File: src/rtl/packed_sub_seq.sv
// Lane-serial packed SIMD subtractor: c = a - b over 8/16/32-bit elements, one byte per cycle,
// with per-element signed overflow detection and optional saturation.
module packed_sub_seq (
    input  logic        clk,
    input  logic        rst,
    input  logic        in_valid,
    output logic        in_ready,
    input  logic [31:0] a,
    input  logic [31:0] b,
    input  logic [1:0]  width,
    input  logic        saturate,
    output logic        out_valid,
    input  logic        out_ready,
    output logic [31:0] c,
    output logic [3:0]  ovf
);

    typedef enum logic [2:0] {
        StIdle = 3'd0,
        StB0   = 3'd1,
        StB1   = 3'd2,
        StB2   = 3'd3,
        StB3   = 3'd4,
        StSat  = 3'd5,
        StDone = 3'd6
    } state_e;

    state_e      state_q, state_d;
    logic [31:0] a_q, a_d;
    logic [31:0] b_q, b_d;
    logic [1:0]  width_q, width_d;
    logic        sat_q, sat_d;
    logic [31:0] res_q, res_d;
    logic        carry_q, carry_d;
    logic [3:0]  sign_a_q, sign_a_d;
    logic [3:0]  sign_b_q, sign_b_d;
    logic [3:0]  sign_s_q, sign_s_d;
    logic [31:0] c_q, c_d;
    logic [3:0]  ovf_q, ovf_d;

    logic [1:0]  byte_idx;
    logic [7:0]  a_byte;
    logic [7:0]  b_byte;
    logic        cin;
    logic [8:0]  sum9;

    logic [3:0]  is_top;
    logic [3:0]  lane_ovf;
    logic [3:0]  sat_ovf;
    logic [31:0] sat_c;

    // Byte slice datapath: a + ~b + cin, borrow chained only inside an element.
    always_comb begin
        byte_idx = 2'd0;
        unique case (state_q)
            StB1:    byte_idx = 2'd1;
            StB2:    byte_idx = 2'd2;
            StB3:    byte_idx = 2'd3;
            default: byte_idx = 2'd0;
        endcase
        a_byte = a_q[{byte_idx, 3'b000} +: 8];
        b_byte = b_q[{byte_idx, 3'b000} +: 8];
        if (byte_idx == 2'd0 || width_q == 2'b00 || (byte_idx == 2'd2 && width_q == 2'b01)) begin
            cin = 1'b1;
        end else begin
            cin = carry_q;
        end
        sum9 = {1'b0, a_byte} + {1'b0, ~b_byte} + {8'd0, cin};
    end

    // Overflow and saturation; each lane looks up the top byte of its own element.
    always_comb begin
        unique case (width_q)
            2'b00:   is_top = 4'b1111;
            2'b01:   is_top = 4'b1010;
            default: is_top = 4'b1000;
        endcase
        lane_ovf = (sign_a_q ^ sign_b_q) & (sign_s_q ^ sign_a_q);
        sat_ovf  = lane_ovf & is_top;
        sat_c    = res_q;
        for (int i = 0; i < 4; i++) begin
            logic [1:0] li;
            logic [1:0] top;
            li = 2'(i);
            unique case (width_q)
                2'b00:   top = li;
                2'b01:   top = {li[1], 1'b1};
                default: top = 2'd3;
            endcase
            if (sat_q && lane_ovf[top]) begin
                if (li == top) begin
                    sat_c[8*i +: 8] = sign_a_q[top] ? 8'h80 : 8'h7F;
                end else begin
                    sat_c[8*i +: 8] = sign_a_q[top] ? 8'h00 : 8'hFF;
                end
            end
        end
    end

    always_comb begin
        state_d  = state_q;
        a_d      = a_q;
        b_d      = b_q;
        width_d  = width_q;
        sat_d    = sat_q;
        res_d    = res_q;
        carry_d  = carry_q;
        sign_a_d = sign_a_q;
        sign_b_d = sign_b_q;
        sign_s_d = sign_s_q;
        c_d      = c_q;
        ovf_d    = ovf_q;
        unique case (state_q)
            StIdle: begin
                if (in_valid) begin
                    a_d     = a;
                    b_d     = b;
                    width_d = width;
                    sat_d   = saturate;
                    res_d   = 32'd0;
                    state_d = StB0;
                end
            end
            StB0, StB1, StB2, StB3: begin
                res_d[{byte_idx, 3'b000} +: 8] = sum9[7:0];
                carry_d                       = sum9[8];
                sign_a_d[byte_idx]            = a_byte[7];
                sign_b_d[byte_idx]            = b_byte[7];
                sign_s_d[byte_idx]            = sum9[7];
                state_d                       = state_e'(state_q + 3'd1);
            end
            StSat: begin
                c_d     = sat_c;
                ovf_d   = sat_ovf;
                state_d = StDone;
            end
            StDone: begin
                if (out_ready) begin
                    state_d = StIdle;
                end
            end
            default: state_d = StIdle;
        endcase
    end

    always_ff @(posedge clk or posedge rst) begin
        if (rst) begin
            state_q  <= StIdle;
            a_q      <= 32'd0;
            b_q      <= 32'd0;
            width_q  <= 2'd0;
            sat_q    <= 1'b0;
            res_q    <= 32'd0;
            carry_q  <= 1'b0;
            sign_a_q <= 4'd0;
            sign_b_q <= 4'd0;
            sign_s_q <= 4'd0;
            c_q      <= 32'd0;
            ovf_q    <= 4'd0;
        end else begin
            state_q  <= state_d;
            a_q      <= a_d;
            b_q      <= b_d;
            width_q  <= width_d;
            sat_q    <= sat_d;
            res_q    <= res_d;
            carry_q  <= carry_d;
            sign_a_q <= sign_a_d;
            sign_b_q <= sign_b_d;
            sign_s_q <= sign_s_d;
            c_q      <= c_d;
            ovf_q    <= ovf_d;
        end
    end

    assign in_ready  = (state_q == StIdle);
    assign out_valid = (state_q == StDone);
    assign c         = c_q;
    assign ovf       = ovf_q;

endmodule

File: config.mk
export PLATFORM = ihp-sg13g2
export DESIGN_NAME = packed_sub_seq
export DESIGN_NICKNAME = d
export VERILOG_FILES = /design/src/rtl/packed_sub_seq.sv
export SDC_FILE = /design/constraint.sdc
export NUM_CORES = 1
export LEC_CHECK = 0
export BUFFER_PORTS_ARGS = -buffer_cell sg13g2_buf_1
export CAP_MARGIN = 5
export CORE_ASPECT_RATIO = 1.2
export CORE_MARGIN = 20
export CORE_UTILIZATION = 57
export DETAILED_ROUTE_END_ITERATION = 6
export GPL_TIMING_DRIVEN = 1
export PLACE_DENSITY = 0.86
export SLEW_MARGIN = 20
export SYNTH_ARGS = -nofsm -noshare
export SYNTH_HDL_FRONTEND = slang
export SYNTH_SLANG_ARGS = --single-unit
export TNS_END_PERCENT = 20
File: constraint.sdc
create_clock -name clk -period 4.6 [get_ports clk]
set_input_delay 0.69 -clock clk [delete_from_list [all_inputs] [get_ports clk]]
set_output_delay 0.69 -clock clk [all_outputs]
set_load 0.005 [all_outputs]
Yosys cells after proc, flatten, opt, wreduce, memory -nomap -nowiden --
Cells that the tools add are included. W data, S select, Z words.
Storage, ports and cells: bits in registers 151, bits of input ports 71, output and inout bits 38, logic and storage cells 103
Operators by class: add/subtract/negate cells 4, $lt $le $gt $ge 5, eq/ne operators 12, shift operators 4, muxes and demuxes 43, bitwise logic cells 5, reductions and logical operators 18
Operator list (count):
- $mux W8 | 14
- $pmux W32 S2 | 1
- $shiftx A32 B6 Y8 | 2
- $bwmux W32 | 1
- $mux W32 | 1
- $shift A8 B7 Y32 const A | 1
- $shiftx A8 B7 Y32 | 1
- $bmux W1 S2 | 6
- $bwmux W4 | 3
- $lt A2 B3 Y1 const B | 4
- $pmux W3 S4 | 1
- $add A8 B8 Y9 | 1
- $add A9 B1 Y9 | 1
- $eq A3 B3 Y1 const B | 3
- $mux W1 | 9
- $and A4 B4 Y4 | 2
- $not A8 Y8 | 1
- $xor A4 B4 Y4 | 2
- $neg A5 Y7 | 1
- $eq A3 B2 Y1 const B | 2
- $logic_and A1 B1 Y1 | 6
- $logic_not A2 Y1 | 3
- $mux W3 | 2
- $pmux W2 S3 | 1
- 19 further kinds | 22

Longest topological paths before layout --
Gate-level depths: netlist of the first run.
depth in word-level cells 10, mapped depth 15, gate-level depth less buffers 11

Worst setup path before layout of the first run --
No wires, ideal clock.
path kind register to register, from register state_q[2], to register res_q[7], library setup time 0.131 ns, data arrival time 1.857 ns, slack 2.611 ns, stages on the path, launching flop included 13, clock period less this slack 1.989 ns, cells stage by stage dfrbpq_1 -> buf_4 -> nor2b_1 -> mux2_1 -> a22oi_1 -> a22oi_1 -> a21o_1 -> a221oi_1 -> a21oi_1 -> o21ai_1 -> o21ai_1 -> xnor2_1 -> o21ai_1
On the way: longest elaborated chain between the ends 10
Ends and longest elaborated chain:
- from (decl) | RTL line 28 | state_e state_q, state_d;
- from (signal assigned) | RTL line 148 | state_q <= StIdle;
- from (signal assigned) | RTL line 161 | state_q <= state_d;
- parallel branches: the longest is 10 deep, another holds $add A8 B8 Y9
- to (signal assigned) | RTL line 166 | res_q <= res_d;
- to (decl) | RTL line 33 | logic [31:0] res_q, res_d;
Several ways; the timed one is not identified. A chain may end at the register's enable or synchronous reset.

Worst setup path after layout of the first run --
from register state_q[1], to register res_q[31]
Same word-level chain as after synthesis.

==> impl_results.md, run 1 <==
- Mapped Cells: 694
- FP Rows: 43
- IO Port Bufs: 108
- Worst Skew: 0.007500 ns
- Sinks on Clock Net: 151
- Clock Latency Late Sink: 0.37 ns
- Layout fillers: 988
- Antenna viol nets, final: 0
- CTS H-tree lvls: 5
- First-pass iteration count of the detailed router: 4
- Final HPWL DP: 19880 um
- Mapped Area: 13090 um2
- Distinct cells, synth: 32
- Iteration-0 DRC Markers: 432
- Slew Limit Fails: 0
- GRT Util Overall: 0.09870
- Starting Density: 0.5845
- Worst-Margin Slew: 0.5259 ns
- Post-CTS Hold Buffers: 0
- Count of final setup violators: 0
- Worst EP arrival: 2.87 ns
- Worst Setup Start Kind: flip-flop
- Hold path depth: 2
- Setup TNS: 0 ns
- Die width: 178.3 um
- Max-fanout violation count: 1
- CP required: 4.83 ns
- Worst setup EP type: flip-flop
- Unrepaired setup endpoints after global routing: false
- Num tapcells: 0
- # DRC: 0
- Synth Area per Inst: 18.86 um2
- Vias in the first global route: 5992
- Max Cap Violations: 0
- Ant. Diodes: 0
- Sequential area share after synthesis: 0.5653
- Max FO, Critical Path: 8
- Net count after synthesis: 765
- Worst reg2reg path depth: 12
- Max-slew headroom: 0.7903
- Core area: 22390 um2
- Via count: 5943
- Crit path time final: 2.638 ns
- Status: finished with violations
- GR Overflow Total: 0
- Global-route wire length before repair: 41260 um
- Die Y: 206.0 um
- Worst-path clk slew: 0.03 ns
- Final #Nets: 944
- Root Driver: buf_8
- Layout cell share with drive strength beyond 1: 0.06023
- Synthesis warning total: 1
- Layout overhead on the synthesized area: 18.69%
- WS Path Type: flip-flop to flip-flop
- Routed WL: 26950 um
- Failing checks: max-fanout violations
- Max Clk Rate: 379.0 MHz
- Synth Register Bits: 151
- Largest net degree at the start of global routing: 17
- Count of final hold-check violations: 0
- Final Cycle Share: 0.5735
- I/O Pins: 109
- CTS tree: built
- Die Area: 36730 um2
- TritonCTS Buffers: 49
- Vias per inst: 6.753
- Initial antenna violation count: 0
- CTS max path bufs: 3
- Routability cong.: 0.5587
- Wire per inst: 30.62 um
- Post-CTS resize count: 0
- Worst hold-check path type: flip-flop to flip-flop
- Post-CTS Setup Bufs: 0
cells by family after synthesis:
logic type,after synthesis,share of synthesized area
AND/OR/NAND/NOR,182,0.1156
buffers and inverters,76,0.04160
AO/OA/AOI/OAI,190,0.1494
XOR/XNOR,13,0.01442
flip-flops,151,0.5653
multiplexers,82,0.1137
layer usage:
layer / vias to the layer above / wire, um / global-route usage
Metal2: 2786 / 14190 / 0.2621
Metal3: 229 / 11150 / 0.1404
Metal1: 2926 / - / -
Metal5: - / 5 / 0
Metal4: 2 / 1607 / 0.006640
worst max-delay path: stages (launching register included):
cell and delay (ns):
dfrbpq_1 0.18, nor2b_1 0.27, buf_1 0.23, a21oi_2 0.13, nor4_2 0.28, a22oi_1 0.15
a21o_1 0.19, a221oi_1 0.18, a21oi_1 0.13, o21ai_1 0.20, o21ai_1 0.10, xnor2_1 0.31
o21ai_1 0.15
registers in the layout, indices dropped and copies added, names as in the netlist:
register / flops
c: 32
ovf: 4
sign_a_q: 4
sign_s_q: 4
b_q: 32
res_q: 32
a_q: 32
carry_q: 1
width_q: 2
sat_q: 1
state_q: 3
sign_b_q: 4
placed cells by master, fill, tap and decap left out, types with 14 or more instances in the layout:
cell type / Yosys / routed
a21o_1: 21 / 21
a21oi_1: 48 / 48
a221oi_1: 18 / 18
a22oi_1: 29 / 29
buf_1: 46 / 180
buf_16: 0 / 16
buf_8: 1 / 33
dfrbpq_1: 151 / 151
inv_1: 24 / 33
mux2_1: 82 / 82
nand2_1: 80 / 80
nand2b_1: 19 / 19
nor2_1: 22 / 22
nor2b_1: 14 / 14
nor3_1: 19 / 19
o21ai_1: 73 / 73
area by class of cell:
type | count | area (um2) | area share
clock buffers | 49 | 1504 | 0.09683
clock inverters | 9 | 48.99 | 0.003154
flip-flops and latches | 151 | 7397 | 0.4762
inverters | 24 | 130.6 | 0.008410
repair buffers | 180 | 1306 | 0.08410
multi-input cells | 467 | 5146 | 0.3313
synthesized netlist by cell type, drive strengths merged:
master / count / share of area
nand2b: 19 / 0.013
a221oi: 18 / 0.020
nand2: 81 / 0.045
nor4: 2 / 0.0025
a22oi: 29 / 0.024
nand3: 5 / 0.0035
buf: 52 / 0.032
o21ai: 73 / 0.051
and4: 1 / 0.0011
a21oi: 49 / 0.034
and3: 1 / 0.00097
xor2: 5 / 0.0055
nand3b: 3 / 0.0029
a21o: 21 / 0.020
dfrbpq: 151 / 0.57
or3: 1 / 0.00097
or4: 1 / 0.0011
xnor2: 8 / 0.0089
nor3: 19 / 0.013
nor2b: 14 / 0.0097
nor2: 23 / 0.013
or2: 3 / 0.0021
and2: 9 / 0.0062
inv: 24 / 0.010
mux2: 82 / 0.11
final timing paths:
kind                            start        end  slack (ns)
max                        state_q[1]  res_q[31]        1.96
min                            ovf[3]     ovf[3]        0.28
max reg2reg                state_q[1]  res_q[31]        1.96
min reg2reg                    ovf[3]     ovf[3]        0.28
max in group asynchronous         rst      c[16]        2.90
min in group asynchronous         rst       c[0]        0.68
metrics by stage:
| stage | hold WS, ns | cells | area [um2] | utilization | setup slack, ns |
|---|---|---|---|---|---|
| after floorplan | 0.2604 | 694 | 13090 | - | 1.129 |
| after global placement | 0.2713 | 822 | 13980 | 0.6243 | 2.223 |
| after detailed placement | 0.2763 | 822 | 13980 | 0.6243 | 2.054 |
| after CTS | 0.2829 | 880 | 15530 | 0.6937 | 1.993 |
| after global routing | 0.2987 | 880 | 15530 | 0.6937 | 1.720 |
| final | 0.2818 | 880 | 15530 | 0.6937 | 1.962 |
Power of run 1 is not shown: default switching activity piles up to over one toggle a cycle in this logic, so the estimate is an artifact.
==> inputs of run 2 (changes only) <==
CORE_UTILIZATION = 52   (was 57)
PLACE_DENSITY = 0.82   (was 0.86)
clock period = 2.3 ns   (was 4.6 ns; I/O delays follow)
==> run 2 against run 1 <==
  * The flow still finishes with violations (max-fanout violations)
  * Critical path depth unchanged
  * Global-route usage fell by 1.3 points
  * Die area is 7.6% higher
  * Sequential share of layout area decreased by 0.57 points
  * Utilization shrank 5.4 points
  * Cell count rose by 2.0%
  * Clock skew is 0.0012 ns lower
  * Register-to-register slack worse by 1.8 ns
  * Flip-flop and latch count did not move
  * Hold slack got worse by 0.12 ns
  * Wire length down 7.5%
  * First-iteration DRC count down 48%
  * Largest cell class unchanged
==> impl_results.md, run 2 (synthesis results as in run 1) <==
- Die Area: 39510 um2 (+7.6%)
- Starting Density: 0.5325 (-0.05195)
- Fin util: 0.6397 (-0.05398)
- Worst-Margin Slew: 0.4878 ns (-0.03805 ns)
- Family with the most delay on the worst path: compound AO/OA/AOI/OAI gates
- Worst Setup Start Kind: flip-flop
- WS Path Type: flip-flop to flip-flop
- Post-CTS Hold Buffers: 0 (unchanged)
- Final #Nets: 962 (+1.9%)
- Max incr delay on CP: 0.22 ns (-0.09 ns)
- Max Cap Violations: 0 (unchanged)
- Global-route wire length before repair: 38950 um (-5.6%)
- Max-fanout violation count: 1 (unchanged)
- TritonCTS Buffers: 49 (unchanged)
- Metal2 GRT Util: 0.2194 (-0.04261)
- Largest net degree at the start of global routing: 17 (unchanged)
- Via count: 5701 (-4.1%)
- Clock Latency Late Sink: 0.37 ns (about the same)
- Ant. Diodes: 0 (unchanged)
- Routed WL: 24920 um (-7.5%)
- GR Overflow Total: 0 (unchanged)
- GRT Metal3 Usage: 0.1322 (-0.008231)
- Count of final hold-check violations: 0 (unchanged)
- Initial antenna violation count: 0 (unchanged)
- Crit path time final: 2.148 ns (-0.4899 ns)
- Worst Skew: 0.006304 ns (-0.001197 ns)
- Failing checks: max-fanout violations
- Status: finished with violations
- FP Rows: 45 (+4.7%)
- CTS tree: built
- Die width: 184.8 um (+3.6%)
- Die Y: 213.8 um (+3.8%)
- Vias in the first global route: 5823 (-2.8%)
- CP Buf/Inv Count: 1 (unchanged)
- Max-slew headroom: 0.8055 (+0.01517)
- GRT Util Overall: 0.08606 (-0.01264)
- Worst setup EP type: flip-flop
- Wire per inst: 27.76 um (-9.4%)
- Root Driver: buf_8
- Vias per inst: 6.349 (-6.0%)
- Max Clk Rate: 465.5 MHz (+23%)
- CTS max path bufs: 3 (unchanged)
- I/O Pins: 109 (unchanged)
- Layout overhead on the synthesized area: 20.13%
- Unrepaired setup endpoints after global routing: true
- Commonest non-fill, non-tap cell in the layout: buf_1
- Count of final setup violators: 0 (unchanged)
- First-pass iteration count of the detailed router: 4 (unchanged)
- Core area: 24580 um2 (+9.8%)
- # DRC: 0 (unchanged)
- Worst EP arrival: 2.38 ns (-0.49 ns)
- Worst-path clk slew: 0.03 ns (about the same)
- IO Port Bufs: 108 (unchanged)
- Worst hold-check path type: input port to flip-flop
- Placed Area: 14120 um2 (+1.0%)
- Slowest-stage cell, CP: dfrbpq_1
- CTS H-tree lvls: 5 (unchanged)
- Setup TNS: 0 ns (unchanged)
- Placed insts: 838 (+1.9%)
- Fin area: 15720 um2 (+1.2%)
- Final Cycle Share: 0.9341 (+0.3606)
- Layout fillers: 1148 (+16%)
- Crit-path cells: nor2b_1 > mux2_1 > a22oi_1 > a22oi_1 > a21o_1 > a221oi_1 > a21oi_1 > o21ai_1 > o21ai_1 > xnor2_1 > buf_8 > o21ai_1
- Most frequent cells in the layout: 184 x buf_1, 151 x dfrbpq_1, 82 x mux2_1
- Routability cong.: 0.5618 (+0.55%)
- Slew Limit Fails: 0 (unchanged)
- Critical Path Most Common Cell: o21ai_1
- Iteration-0 DRC Markers: 224 (-48%)
- CP required: 2.53 ns (-2.30 ns)
- GR peak layer: Metal2
- Num tapcells: 0 (unchanged)
- Sinks on Clock Net: 151 (unchanged)
- Post-Layout Cell Count: 898 (+2.0%)
- Metal4 usage: 0.002747 (-0.003893)
- Antenna viol nets, final: 0 (unchanged)
- Final HPWL DP: 19200 um (-3.4%)
- Layout cell share with drive strength beyond 1: 0.07684 (+0.01661)
- Max FO, Critical Path: 8 (unchanged)
## run 2: cell types whose count changed in the layout (fill, tap and decap cells not counted)
cell and delta:
inv_1 -1, a21oi_2 +1, buf_4 +2, a21oi_1 -1, inv_2 +1, buf_2 +11
buf_8 +1, buf_1 +4
## run 2: path summary, 6_finish.rpt
path	startpoint	endpoint	slack [ns]	depth (start not counted)
worst max-delay path	state_q[2]	sign_s_q[2]	0.15	12
worst max register to register	state_q[2]	sign_s_q[2]	0.15	12
worst min register to register	ovf[3]	ovf[3]	0.28	2
max in group asynchronous	rst	res_q[17]	1.37	5
min in group asynchronous	rst	c[6]	0.22	2
worst min-delay path	a[0]	a_q[0]	0.17	2
## run 2: layout make-up
| class | instances | area, um2 | area share |
|---|---|---|---|
| timing repair buffer | 198 | 1488 | 0.09463 |
| clock buffer | 49 | 1504 | 0.09567 |
| clock inverter | 9 | 48.99 | 0.003116 |
| sequential | 151 | 7397 | 0.4705 |
| multi-input combinational | 467 | 5151 | 0.3276 |
| inverter | 24 | 132.5 | 0.008425 |
## run 2: timing repair
action | in CTS | in global routing
setup buffers | 1 | 1
pin swaps | 1 | 2
endpoints found under the setup margin | 4 | 16
gates resized for setup | 0 | 5
## run 2: worst reg2reg max path, stage delays in order (launching register included)
cell and delay (ns):
dfrbpq_1 0.22, nor2b_1 0.18, mux2_1 0.20, a22oi_1 0.19, a22oi_1 0.14, a21o_1 0.18, a221oi_1 0.19, a21oi_1 0.12
o21ai_1 0.18, o21ai_1 0.10, xnor2_1 0.13, buf_8 0.10, o21ai_1 0.09
## run 2: metal layers
layer   vias to the layer above  share of wire  routed length, um
Metal1                     2982              -                  -
Metal2                     2581           0.52              13040
Metal3                      138           0.44              10970
Metal4                        0          0.037                912
Metal5                        -              0                  0
## run 2: stage by stage
step,worst slack [ns],hold WS [ns]
floorplan,0.3112,0.2604
global placement,0.1100,0.2737
detailed placement,0.001523,0.2755
CTS,0.09651,0.1492
global route,-0.008078,0.1438
finish,0.1516,0.1663
Power of run 2 is left out for the same reason.
==> inputs of run 3 (changes only) <==
BUFFER_PORTS_ARGS = default   (was -buffer_cell sg13g2_buf_1)
CORE_UTILIZATION = 56   (was 52)
DONT_BUFFER_PORTS = 1   (was default)
==> run 3 against run 2 <==
  * The flow still finishes with violations (max-fanout violations)
  * Fmax down 0.44%
  * Hold slack worse by 0.059 ns
  * Die area down 5.7%
  * Global-route usage up 1.2 points
  * Register-to-register slack about the same
  * Worst setup slack worse by 0.0096 ns
  * Critical path depth unchanged
  * Count of clock-buffer cells in the layout unchanged
  * Wire length up 7.2%
  * First-iteration DRC count up 80%
  * Flip-flop and latch count unchanged
  * Clock skew down 0.00054 ns
  * Highest routed layer is now Metal5
==> impl_results.md, run 3 (synthesis results as in run 1) <==
- Starting Density: 0.5784 (+0.04591)
- Critical Path Most Common Cell: o21ai_1
- Initial antenna violation count: 0 (unchanged)
- First-pass iteration count of the detailed router: 5 (+1)
- I/O Pins: 109 (unchanged)
- Post-CTS Hold Buffers: 0 (unchanged)
- Routability cong.: 0.5477 (-2.5%)
- Post-route setup slack: 0.1420 ns (-0.009576 ns)
- Worst Setup Start Kind: flip-flop
- Vias in the first global route: 5748 (-1.3%)
- Metal2 GRT Util: 0.2554 (+0.03593)
- Num tapcells: 0 (unchanged)
- Core area: 22630 um2 (-7.9%)
- Final Cycle Share: 0.9382 (+0.004163)
- Max FO, Critical Path: 8 (unchanged)
- Failing checks: max-fanout violations
- Commonest non-fill, non-tap cell in the layout: dfrbpq_1
- Worst-path clk slew: 0.03 ns (about the same)
- Routed Metal4 length: 1548 um (+70%)
- Worst EP arrival: 2.38 ns (about the same)
- Root Driver: buf_8
- Count of final hold-check violations: 0 (unchanged)
- Ant. Diodes: 0 (unchanged)
- Largest net degree at the start of global routing: 17 (unchanged)
- WS Path Type: flip-flop to flip-flop
- Fin area: 15010 um2 (-4.5%)
- Most frequent cells in the layout: 151 x dfrbpq_1, 82 x mux2_1, 82 x buf_1
- TritonCTS Buffers: 49 (unchanged)
- FP Rows: 43 (-4.4%)
- Layout cell share with drive strength beyond 1: 0.09171 (+0.01487)
- Worst setup EP type: flip-flop
- Final #Nets: 860 (-11%)
- Routed WL: 26730 um (+7.2%)
- Worst-Margin Slew: 0.5664 ns (+0.07861 ns)
- Iteration-0 DRC Markers: 403 (+80%)
- Metal2 WL: 14080 um (+7.9%)
- Status: finished with violations
- Max Cap Violations: 0 (unchanged)
- GRT Util Overall: 0.09757 (+0.01151)
- Vias per inst: 7.160 (+13%)
- Antenna viol nets, final: 0 (unchanged)
- Crit-path cells: nor2_2 > a21oi_2 > nor4_2 > a22oi_1 > a21o_1 > a221oi_1 > a21oi_1 > o21ai_1 > o21ai_1 > xnor2_1 > buf_8 > o21ai_1
- WL Metal3: 11090 um (+1.1%)
- Worst hold-check path type: input port to flip-flop
- Crit path time final: 2.158 ns (+0.009576 ns)
- Die Y: 207.5 um (-3.0%)
- Max-slew headroom: 0.7741 (-0.03135)
- Placed Area: 13320 um2 (-5.7%)
- Die width: 179.6 um (-2.8%)
- Count of final setup violators: 0 (unchanged)
- Slew Limit Fails: 0 (unchanged)
- Global-route wire length before repair: 40780 um (+4.7%)
- Worst Skew: 0.005766 ns (-0.0005377 ns)
- Setup WS pre-CTS: -0.007219 ns (-0.008743 ns)
- CTS H-tree lvls: 5 (unchanged)
- Layout overhead on the synthesized area: 14.67%
- Clock Latency Late Sink: 0.37 ns (about the same)
- Slowest-stage cell, CP: nor4_2
- Final HPWL DP: 19790 um (+3.1%)
- Max Clk Rate: 463.4 MHz (-0.44%)
- IO Port Bufs: 0 (-100%)
- CTS max path bufs: 3 (unchanged)
- GRT Metal3 Usage: 0.1430 (+0.01083)
- Via count: 5699 (-0.035%)
- Wire per inst: 33.58 um (+21%)
- # DRC: 0 (unchanged)
- Die Area: 37250 um2 (-5.7%)
- GR peak layer: Metal2
- Metal4 usage: 0.004363 (+0.001616)
- CTS tree: built
- Max-fanout violation count: 1 (unchanged)
- GR Overflow Total: 0 (unchanged)
- Max incr delay on CP: 0.26 ns (+0.04 ns)
- Sinks on Clock Net: 151 (unchanged)
- CP required: 2.52 ns (about the same)
[run 3: changes by cell type in the layout (fill, tap and decap cells not counted), sizes merged]
cell,change
buf,-102
[run 3: final timing paths]
check                      slack [ns]  cells past startpoint          end        from
setup / recovery                 0.14                     12  sign_s_q[1]  state_q[1]
hold / removal                   0.11                      1      a_q[28]       a[28]
setup reg to reg                 0.14                     12  sign_s_q[1]  state_q[1]
hold reg to reg                  0.29                      2    res_q[18]   res_q[18]
max in group asynchronous        1.48                      4   width_q[0]         rst
min in group asynchronous        0.22                      1    res_q[10]         rst
[run 3: metal layers]
layer	up-vias	part of all wire
Metal1	2766	-
Metal2	2676	0.53
Metal3	255	0.41
Metal4	2	0.058
Metal5	-	0.00056
[run 3: what timing repair did]
action	CTS	global route
gates resized for setup	2	7
pin swaps	3	8
endpoints found under the setup margin	7	18
setup buffers	1	9
[run 3: through the flow]
step | utilization | hold slack, ns | TNS, ns | instances
5_1_grt | 0.6633 | 0.08347 | -0.08552 | 796
3_3_place_gp | 0.5885 | 0.2726 | 0 | 728
3_5_place_dp | 0.5885 | 0.2777 | -0.007219 | 728
4_1_cts | 0.6586 | 0.08997 | 0 | 787
6_report | 0.6633 | 0.1068 | 0 | 796
2_1_floorplan | - | 0.2604 | 0 | 694
[run 3: area by class of cell]
type                            count  area, um2
Clock buffer                       49       1504
Clock inverter                      9      48.99
Fill cell                         999       7619
Multi-Input combinational cell    467       5167
Sequential cell                   151       7397
Timing Repair Buffer               96      756.6
Inverter                           24      132.5
[run 3: critical path: cells and delay by family, from the launching register on]
family	cells	cell delay (ns)
and+or+nand+nor	2	0.42
DFF	1	0.23
buffers and inverters	1	0.11
AOI/OAI and AO/OA	8	1.11
xor gates and xnor gates	1	0.14
Power of run 3 is left out for the same reason.
